===== src/rtl/rr_selector.sv =====
// rr_selector: N-channel packet arbiter (fixed-priority or round-robin) with a hold watchdog.
// Ports: clk, rst (sync, active-high); req/tail [N-1:0] per-channel request and last-flit marker;
//        ready downstream accept; select one-hot grant, idx its binary index, valid grant present,
//        timeout one-cycle pulse on watchdog-forced release. All outputs are registered.
module rr_selector #(
    parameter int N        = 5,
    parameter int MODE     = 1,
    parameter int MAX_HOLD = 0
) (
    input  logic                 clk,
    input  logic                 rst,
    input  logic [N-1:0]         req,
    input  logic [N-1:0]         tail,
    input  logic                 ready,
    output logic [N-1:0]         select,
    output logic [$clog2(N)-1:0] idx,
    output logic                 valid,
    output logic                 timeout
);
    localparam int IW = $clog2(N);
    localparam int HW = MAX_HOLD > 0 ? $clog2(MAX_HOLD + 1) : 1;

    typedef enum logic {IDLE, BUSY} state_t;

    state_t        state, state_n;
    logic [IW-1:0] ptr, win, cand;
    logic [HW-1:0] hold;
    logic          found, done, wd, rel;

    // Scan upward from ptr (round-robin) or from 0 (fixed priority), wrapping at N-1.
    always_comb begin
        found = 1'b0;
        win   = '0;
        cand  = MODE != 0 ? ptr : '0;
        for (int o = 0; o < N; o++) begin
            if (!found && req[cand]) begin
                found = 1'b1;
                win   = cand;
            end
            cand = cand == IW'(N - 1) ? '0 : cand + IW'(1);
        end
    end

    // Watchdog fires on the BUSY cycle that would bring the hold count to MAX_HOLD,
    // unless the packet is ending or aborting in that same cycle.
    always_comb begin
        done    = state == BUSY && ready && tail[idx];
        wd      = MAX_HOLD != 0 && state == BUSY && !done && req[idx] && hold == HW'(MAX_HOLD - 1);
        rel     = state == BUSY && (done || !req[idx] || wd);
        state_n = state == IDLE ? (found ? BUSY : IDLE) : (rel ? IDLE : BUSY);
    end

    always_ff @(posedge clk) begin
        if (rst) begin
            state   <= IDLE;
            select  <= '0;
            idx     <= '0;
            valid   <= 1'b0;
            timeout <= 1'b0;
            ptr     <= '0;
            hold    <= '0;
        end else begin
            state   <= state_n;
            timeout <= wd;
            if (state == IDLE && found) begin
                select <= N'(1) << win;
                idx    <= win;
                valid  <= 1'b1;
                ptr    <= win == IW'(N - 1) ? '0 : win + IW'(1);
                hold   <= '0;
            end else if (rel) begin
                select <= '0;
                idx    <= '0;
                valid  <= 1'b0;
            end else if (state == BUSY && MAX_HOLD != 0 && hold != HW'(MAX_HOLD)) begin
                hold <= hold + HW'(1);
            end
        end
    end
endmodule


===== config.mk =====
export PLATFORM = asap7
export DESIGN_NAME = rr_selector
export DESIGN_NICKNAME = d
export VERILOG_FILES = /design/src/rtl/rr_selector.sv
export SDC_FILE = /design/constraint.sdc
export NUM_CORES = 1
export LEC_CHECK = 0
export ABC_AREA = 0
export BUFFER_PORTS_ARGS = -buffer_cell BUFx2_ASAP7_75t_R
export CAP_MARGIN = 20
export CORE_AREA = 1 1 8.8 9
export CORNER = BC
export DETAILED_ROUTE_END_ITERATION = 10
export DIE_AREA = 0 0 9.8 10
export GPL_ROUTABILITY_DRIVEN = 0
export HOLD_SLACK_MARGIN = 2.0
export SLEW_MARGIN = 20
export SYNTH_ARGS = -nofsm -noshare
export SYNTH_HDL_FRONTEND = slang
export SYNTH_SLANG_ARGS = --single-unit

===== constraint.sdc =====
# times in ps, capacitances in fF
create_clock -name clk -period 460 [get_ports clk]
set_input_delay 23 -clock clk [delete_from_list [all_inputs] [get_ports clk]]
set_output_delay 23 -clock clk [all_outputs]
set_load 1 [all_outputs]

==> results_dict.tcl, run 1 <==
set metrics [dict create \
    cts_setup_buffers 0 \
    cts_tree "built" \
    setup-tns-final_ps 0 \
    clkPwrFrac_pct 6.2 \
    grt_setup_unrepaired "no" \
    worstPathArrival_ps 359 \
    yosysUniqueCellTypes 38 \
    dr.pass1.iters 4 \
    endpoint_kind "flip-flop" \
    antenna_cells 0 \
    ff_latch_area_um2 3.50 \
    path_max_fanout 17 \
    worst_setup_path_start_kind "flip-flop" \
    clock_path_buffers 2 \
    drv_cap 0 \
    wl_m3_um 209 \
    wl_per_cell_um 1.71 \
    final.period_utilization_pct 73.1 \
    p_switching_uw 205 \
    drt_iter0_drc 34 \
    clockRootBuffer "BUFx2" \
    portBuffers 21 \
    cts_sinks 12 \
    core-area_um2 60.5 \
    route.m4.wl_um 36 \
    clkSlewWorstSetupHoldPaths_ps 17 \
    synthCells 181 \
    power_frac_comb_pct 72.7 \
    wirelength_um 434 \
    drc 0 \
    p_leak_uw 0.0145 \
    hold_depth 2 \
    grt_pass1_wl_um 704 \
    finalSetupViolations 0 \
    vias_per_cell 6.78 \
    layout-drive-gt1-share_pct 42.9 \
    yosysSeqAreaShare_pct 17.0 \
    yosysWarningCount 1 \
    period_minus_slack_ps 336 \
    syn_area_per_cell_um2 0.114 \
    fin_worst_skew_ps 1.97 \
    reg2reg_depth 9 \
    relSlewSlack_pct 56.6 \
    syn_area_um2 20.6 \
    maxUsedRoutingLayer "M5" \
    fp.dieW_um 9.80 \
    grt_usage_pct 5.39 \
    hold_class "input pin to flip-flop" \
    wl_m2_um 173 \
    mappedNetlistNets 194 \
    power_density_nw_per_um2 19700 \
    grt_pass1_vias 1541 \
    post-route-util_pct 37.4 \
    grt_max_degree 23 \
    ir_drop_mv 2.67 \
    ant_nets 0 \
    finalHoldViolCount 0 \
    nets 210 \
    p_int_uw 241 \
    pwr-share-seq_pct 21.2 \
    die_h_um 10 \
    multiInputGateArea_um2 14.6 \
    num_rows 29 \
    postCtsHoldBufs 0 \
    cts_resized 0 \
    ioPinCount 23 \
    grt_overflow_total 0 \
    start_util_pct 34.0 \
    max_freq_ghz 2.97 \
    tightest_slew_ps 139 \
    cts_buffers 3 \
    place_hpwl_um 338 \
    drv_slew 0 \
    n_fill_cell 318 \
    synth-seq-cells 12 \
    outcome "finished, final reports clean" \
    h-tree-depth 1 \
    critPathRequiredTime_ps 482 \
    dieArea_um2 98.0 \
    critPathKind "flip-flop to flip-flop" \
    vias 1721 \
    switching_share_pct 46.0 \
    worstSkewPairLatency_ps 30 \
    synthToLayoutAreaGrowth_pct 10.1 \
]
layout by cell type, fill, tap and decap left out, types with 3 or more instances in the layout:
cell type / instances
AND2x2: 17
AND3x1: 16
AO21x1: 8
AO221x1: 3
AO32x1: 3
AOI21x1: 5
BUFx2: 24
DFFHQNx1: 12
INVx1: 15
INVx2: 3
NAND2x1: 15
NOR2x1: 3
OA211x2: 7
OA21x2: 14
OA31x2: 3
OAI21x1: 5
OR2x2: 3
OR3x1: 11
OR4x1: 4
OR4x2: 4
synth_stat cells:
cell type / n / area [µm²]
AO21x1: 8 / 0.700
NAND2x2: 1 / 0.146
BUFx6f: 4 / 0.583
AND2x2: 17 / 1.49
NAND3x1: 2 / 0.321
OA21x2: 14 / 1.43
INVx1: 15 / 0.656
AOI22x1: 1 / 0.146
BUFx12f: 2 / 0.525
OA31x2: 3 / 0.656
OR3x1: 11 / 0.962
NOR2x1: 3 / 0.262
NAND2x1: 15 / 1.31
OR2x2: 3 / 0.262
AND3x1: 16 / 1.40
BUFx5: 1 / 0.117
BUFx2: 3 / 0.219
BUFx4f: 1 / 0.117
AO32x1: 3 / 0.350
OR4x2: 4 / 0.467
AND2x4: 1 / 0.146
OAI22x1: 2 / 0.292
OR2x4: 1 / 0.117
AND4x2: 2 / 0.233
NOR3x1: 1 / 0.160
AO32x2: 1 / 0.131
AOI21x1: 5 / 0.583
AND4x1: 2 / 0.204
OR4x1: 4 / 0.408
OA211x2: 7 / 0.816
XNOR2x1: 2 / 0.350
OR5x1: 1 / 0.117
AO221x1: 3 / 0.437
INVx2: 3 / 0.175
OAI21x1: 5 / 0.583
DFFHQNx1: 12 / 3.50
AO33x2: 1 / 0.146
TIELOx1: 1 / 0.0437
path summary, 6_finish.rpt:
path | from | slack [ps] | end
setup / recovery | ptr[0] | 124 | select[0]
hold / removal | rst | 4 | select[2]
setup reg to reg | ptr[0] | 124 | select[0]
hold reg to reg | select[3] | 48 | select[3]
cells by family after synthesis:
logic type	Yosys count	share of synthesized area, %
flip-flops	12	17.0
AND/OR/NAND/NOR	84	38.9
buffers and inverters	29	11.6
AO/OA/AOI/OAI	53	30.5
XOR/XNOR	2	1.70
other	1	0.213
cell type report:
class / instances / area share, %
sequential: 12 / 15.5
clock buffer: 4 / 1.48
tie: 1 / 0.193
multi-input combinational: 139 / 64.6
timing repair buffer: 22 / 7.15
tap: 58 / 7.47
inverter: 18 / 3.67
metal layers:
metal  GRT usage, %  vias up
M5             1.49        0
M3             10.9       97
M4             1.11       22
M1                -      679
M6                0        0
M2             12.5      923
M7                0        -
flip-flops by register name (all words and copies together), names as in the netlist:
register and flops:
select 5, ptr 3, idx 2, state 1, valid 1
critical path, stage by stage (launching register included):
cell and delay (ps):
DFFHQNx1 81, INVx2 37, OA211x2 46, OA31x2 24, AND2x4 17, AND4x2 16, AO32x1 22, OR4x2 42
OR4x1 30, AOI21x1 9
power by group through the flow:
| stage | Combinational [µW] | Clock (µW) | Sequential (µW) |
|---|---|---|---|
| 2_1_floorplan | 326 | 0 | 77.9 |
| 3_3_place_gp | 323 | 0 | 95.4 |
| 3_5_place_dp | 322 | 0 | 95.7 |
| 4_1_cts | 323 | 28.0 | 94.1 |
| 5_1_grt | 338 | 29.5 | 95.5 |
| 6_report | 324 | 27.6 | 94.4 |
metrics by stage:
| stage | total power [µW] | worst slack, ps | cell area [µm²] | hold slack, ps | cells |
|---|---|---|---|---|---|
| after floorplan | 404 | 186 | 20.6 | 35.0 | 181 |
| after global placement | 419 | 129 | 22.3 | 38.3 | 250 |
| after detailed placement | 418 | 126 | 22.3 | 38.7 | 250 |
| after CTS | 445 | 128 | 22.6 | 3.98 | 254 |
| after global routing | 463 | 118 | 22.6 | 2.91 | 254 |
| final | 446 | 124 | 22.6 | 4.14 | 254 |
(Power assumes the default switching activity.)
==> run 2: changes to the inputs <==
- clock period: 460 -> 350 ps (I/O delays scaled with it)
==> run 2 against run 1 <==
- register-to-register slack lost 87 ps
- critical path type unchanged
- largest cell class unchanged
- sequential cell count is the same
- highest routed layer unchanged
- worst hold slack gained 5.9 ps
- global-route usage shrank 0.11 points
==> results_dict.tcl, run 2 (same netlist as run 1, synthesis figures left out) <==
set metrics [dict create \
    wl_per_cell_um 1.66 \
    critPathKind "flip-flop to flip-flop" \
    period_minus_slack_ps 313 \
    ant_nets 0 \
    fp.dieW_um 9.80 \
    wl_m2_um 162 \
    cts_setup_buffers 0 \
    critPathRequiredTime_ps 373 \
    ir_drop_mv 4.01 \
    drv_slew 0 \
    path_max_fanout 14 \
    cts_resized 0 \
    wirelength_um 429 \
    fin_worst_skew_ps 1.81 \
    place_hpwl_um 337 \
    grt_usage_pct 5.28 \
    power_density_nw_per_um2 25800 \
    nets 214 \
    clkPwrFrac_pct 6.2 \
    core-area_um2 60.5 \
    worstPathArrival_ps 336 \
    portBuffers 21 \
    dr.pass1.iters 4 \
    setup-tns-final_ps 0 \
    synthToLayoutAreaGrowth_pct 11.8 \
    power_frac_comb_pct 75.4 \
    clockRootBuffer "BUFx2" \
    vias 1734 \
    final.period_utilization_pct 89.6 \
    clkSlewWorstSetupHoldPaths_ps 17 \
    vias_per_cell 6.72 \
    cts_tree "built" \
    ioPinCount 23 \
    start_util_pct 34.0 \
    finalSetupViolations 0 \
    relSlewSlack_pct 75.1 \
    endpoint_kind "flip-flop" \
    final_common_cell "BUFx2" \
    tightest_slew_ps 79.8 \
    worstSkewPairLatency_ps 31 \
    dieArea_um2 98.0 \
    pwr-share-seq_pct 18.4 \
    cts_sinks 12 \
    outcome "finished, final reports clean" \
    clock_path_buffers 2 \
    worst_setup_path_start_kind "flip-flop" \
    grt_max_degree 17 \
    grt_overflow_total 0 \
    n_fill_cell 325 \
    drv_cap 0 \
    p_int_uw 320 \
    grt_pass1_wl_um 689 \
    timing.hold.ws_ps 10.1 \
    cts_buffers 3 \
    die_h_um 10 \
    wl_m3_um 209 \
    grt_pass1_vias 1511 \
    maxUsedRoutingLayer "M5" \
    top_regs "select x5, ptr x3, idx x2" \
    layout_common_cells "BUFx2 (25), AND2x2 (17), AND3x1 (16)" \
    p_switching_uw 273 \
    p_leak_uw 0.0148 \
    switching_share_pct 46.0 \
    hold_class "input pin to flip-flop" \
    route.m4.wl_um 42 \
    antenna_cells 0 \
    layout-drive-gt1-share_pct 44.0 \
    max_freq_ghz 3.19 \
    grt_setup_unrepaired "no" \
    num_rows 29 \
    finalHoldViolCount 0 \
    largest_register_ffs 5 \
    drc 0 \
    drt_iter0_drc 16 \
    h-tree-depth 1 \
    top_register "select" \
]
==> run 2: changes by cell type in the layout (fill, tap and decap cells not counted) <==
cell   change
BUFx3      +3
BUFx2      +1
==> run 2: through the flow <==
stage               total power (µW)  std cells  cell area [µm²]  worst slack, ps  utilization, %
global placement                 558        253             22.6             37.1            37.3
floorplan                        530        181             20.6             75.9               -
detailed placement               553        253             22.6             38.9            37.3
finish                           592        258             23.0             36.5            38.0
global route                     615        258             23.0             28.3            38.0
CTS                              591        258             23.0             39.4            38.0
==> run 2: layout make-up <==
type | instances | area, µm² | area share [%]
clock buffer | 4 | 0.335 | 1.46
tie | 1 | 0.0437 | 0.190
timing repair buffer | 26 | 1.95 | 8.50
multi-input combinational | 139 | 14.6 | 63.6
sequential | 12 | 3.50 | 15.2
tap | 58 | 1.69 | 7.36
inverter | 18 | 0.831 | 3.62
==> run 2: path summary, 6_finish.rpt <==
path         slack, ps  depth (start not counted)        end       from
min                 10                          3     ptr[2]        rst
min reg2reg         48                          2  select[3]  select[3]
max reg2reg         37                          9  select[0]     ptr[2]
max                 37                          9  select[0]     ptr[2]
==> run 2: repair_timing <==
item	in CTS	in global routing
endpoints found under the setup margin	0	0
hold buffers	1	0
endpoints found under the hold margin	5	0
==> run 2: power by group through the flow <==
stage	clock, µW	sequential, µW	combinational (µW)
5_1_grt	39.7	110	464
2_1_floorplan	0	102	428
6_report	36.9	109	446
3_3_place_gp	0	111	446
4_1_cts	37.0	109	445
3_5_place_dp	0	111	442
==> run 2: critical path: stages (launching register included) <==
cell and delay [ps]:
DFFHQNx1 71, INVx2 32, AO33x2 41, OA21x2 22, AND2x4 17, AND4x2 16
AO32x1 22, OR4x2 42, OR4x1 30, AOI21x1 9
==> run 2: layer usage <==
metal | vias to the layer above | GRT usage, %
M1 | 686 | -
M2 | 896 | 12.5
M6 | 0 | 0
M7 | - | 0
M3 | 133 | 10.4
M4 | 19 | 1.03
M5 | 0 | 1.44
==> run 3: changes to the inputs <==
- ABC_AREA: 0 -> 1
- CORE_AREA: 1 1 8.8 9 -> 1 1 8.4 8.6
- DIE_AREA: 0 0 9.8 10 -> 0 0 9.4 9.6
- PLACE_DENSITY: default -> 0.65
==> run 3 against run 2 <==
- first-iteration DRC count down 25%
- die area decreased by 7.9%
- via count grew 5.1%
- sequential share of layout area down 2.2 points
- critical path type unchanged
- critical endpoint is now select[3]
==> results_dict.tcl, run 3 <==
set metrics [dict create \
    outcome "finished, final reports clean" \
    grt_pass1_wl_um 750 \
    place_hpwl_um 391 \
    critPathSlowestCell "DFFHQNx1" \
    vias_per_cell 6.08 \
    hold_class "input pin to flip-flop" \
    finalHoldViolCount 0 \
    hold_end "select[2]" \
    ioPinCount 23 \
    ant_nets 0 \
    relSlewSlack_pct 78.5 \
    clockRootBuffer "BUFx2" \
    finalSetupViolations 0 \
    wl_per_cell_um 1.50 \
    yosysSeqAreaShare_pct 14.6 \
    path_delay_family "simple AND/OR/NAND/NOR gates" \
    wirelength_um 449 \
    grt_pass1_vias 1728 \
    grt_overflow_total 0 \
    fin_ws_ps 53.1 \
    drt_iter0_drc 12 \
    layout-drive-gt1-share_pct 27.2 \
    cts_sinks 12 \
    worst_setup_path_start_kind "flip-flop" \
    yosysWarningCount 1 \
    fin_worst_skew_ps 2.16 \
    pre_cts_ws_ps 52.9 \
    syn_area_per_cell_um2 0.107 \
    setup-tns-final_ps 0 \
    clkSlewWorstSetupHoldPaths_ps 18 \
    grt_setup_unrepaired "no" \
    cts_tree "built" \
    period_minus_slack_ps 297 \
    path_max_fanout 9 \
    critPathRequiredTime_ps 372 \
    tightest_slew_ps 68.7 \
    cts_resized 0 \
    worstPathArrival_ps 319 \
    max_stage_delay_ps 59 \
    yosysUniqueCellTypes 27 \
    syn_area_um2 23.9 \
    num_rows 27 \
    yosysMostFrequentCell "NAND2x1" \
    postCtsHoldBufs 1 \
    final_common_cell "NAND2x1" \
    endpoint_kind "flip-flop" \
    reg2reg_depth 12 \
    synthArstFlopShare_pct 0 \
    nets 260 \
    vias 1823 \
    grt_usage_pct 6.39 \
    worstSkewPairLatency_ps 31 \
    mappedNetlistNets 237 \
    synth-seq-cells 12 \
    core-area_um2 53.5 \
    regToRegEndpoint "select[3]" \
    cts_buffers 3 \
    ir_drop_mv 6.33 \
    synthToLayoutAreaGrowth_pct 12.4 \
    yosysTopAreaCell "DFFHQNx1" \
    layout_common_cells "NAND2x1 (37), INVx1 (34), AOI21x1 (27)" \
    dieArea_um2 90.2 \
    largest_register_ffs 5 \
    p_leak_uw 0.0163 \
    drv_slew 0 \
    dr.pass1.iters 2 \
    fp.dieW_um 9.40 \
    drv_cap 0 \
    max_freq_ghz 3.37 \
    start_util_pct 44.7 \
    min_from "rst" \
    synth-main-ff-cell "DFFHQNx1" \
    cts_setup_buffers 0 \
    synth_top_area_share_pct 14.6 \
    reg2reg_slack_ps 53 \
    top_regs "select x5, ptr x3, idx x2" \
    top_register "select" \
    synth_area_leaders "DFFHQNx1 (15%), NAND2x1 (14%), AOI21x1 (13%), OAI21x1 (8.8%), NOR2x1 (6.6%)" \
    drc 0 \
    h-tree-depth 1 \
    clock_path_buffers 2 \
    grt_max_degree 18 \
    worst-path-buf-inv 2 \
    portBuffers 21 \
    r2r_start "ptr[2]" \
    hold_depth 3 \
    synthCells 224 \
    power_density_nw_per_um2 31000 \
    n_fill_cell 314 \
    critPathKind "flip-flop to flip-flop" \
    antenna_cells 0 \
    die_h_um 9.60 \
    final.period_utilization_pct 84.8 \
    crit_chain "INVx2, MAJx2, NOR2x2, NOR2x1, NAND2x1, NAND3x1, AOI21x1, OAI21x1, NAND2x2, INVx2, NAND2x1, AOI21x1" \
    synthTopCellsByCount "NAND2x1 (37), INVx1 (34), AOI21x1 (27)" \
]
## run 3: per-stage QoR
stage / instance area (µm²) / power [µW] / cells / utilization (%) / hold WS, ps
floorplan: 23.9 / 744 / 224 / - / 32.0
global placement: 26.5 / 801 / 295 / 49.5 / 34.2
detailed placement: 26.5 / 800 / 295 / 49.5 / 34.6
CTS: 26.9 / 835 / 300 / 50.2 / 11.5
global route: 26.9 / 868 / 300 / 50.2 / 11.5
finish: 26.9 / 833 / 300 / 50.2 / 10.5
## run 3: cell families after synthesis
family                     synth area share, %
buffers and inverters                     11.2
other                                    0.183
AOI/OAI and AO/OA                         29.8
adders and majority gates                 1.10
and+or+nand+nor                           41.1
xor gates and xnor gates                  2.07
DFF                                       14.6
## run 3: where the power goes
| part | internal, µW | switching, µW |
|---|---|---|
| sequential | 86.1 | 15.2 |
| combinational | 243 | 452 |
| clock | 18.4 | 17.9 |
## run 3: cell type report
cell class              instances  area, µm²  share of cell area, %
multi-input cells             164       17.7                   65.9
inverters                      40       1.85                   6.89
clock buffers                   4      0.335                   1.25
well taps                      54       1.57                   5.86
repair buffers                 25       1.87                   6.94
flip-flops and latches         12       3.50                   13.0
tie cells                       1     0.0437                  0.163
## run 3: layer usage
layer | wire length (µm) | global-route usage, %
M7 | 0 | 0
M6 | 0 | 0
M5 | 22 | 2.09
M4 | 24 | 1.14
M3 | 215 | 12.8
M2 | 188 | 14.8
## run 3: tightest hold or removal path: cells and delay by family
| family | cells | cell delay (ps) |
|---|---|---|
| buffers and inverters | 2 | 28 |
| AO/OA/AOI/OAI | 1 | 8 |
## run 3: worst max-delay path by stage
stage                       from         to  slack [ps]  cells after the start
after floorplan           ptr[2]  select[0]          82                     13
after global placement    ptr[0]     ptr[0]          57                     14
after detailed placement  ptr[2]  select[3]          53                     12
after CTS                 ptr[2]  select[2]          53                     12
after global routing      ptr[2]  select[3]          42                     12
final                     ptr[2]  select[3]          53                     12
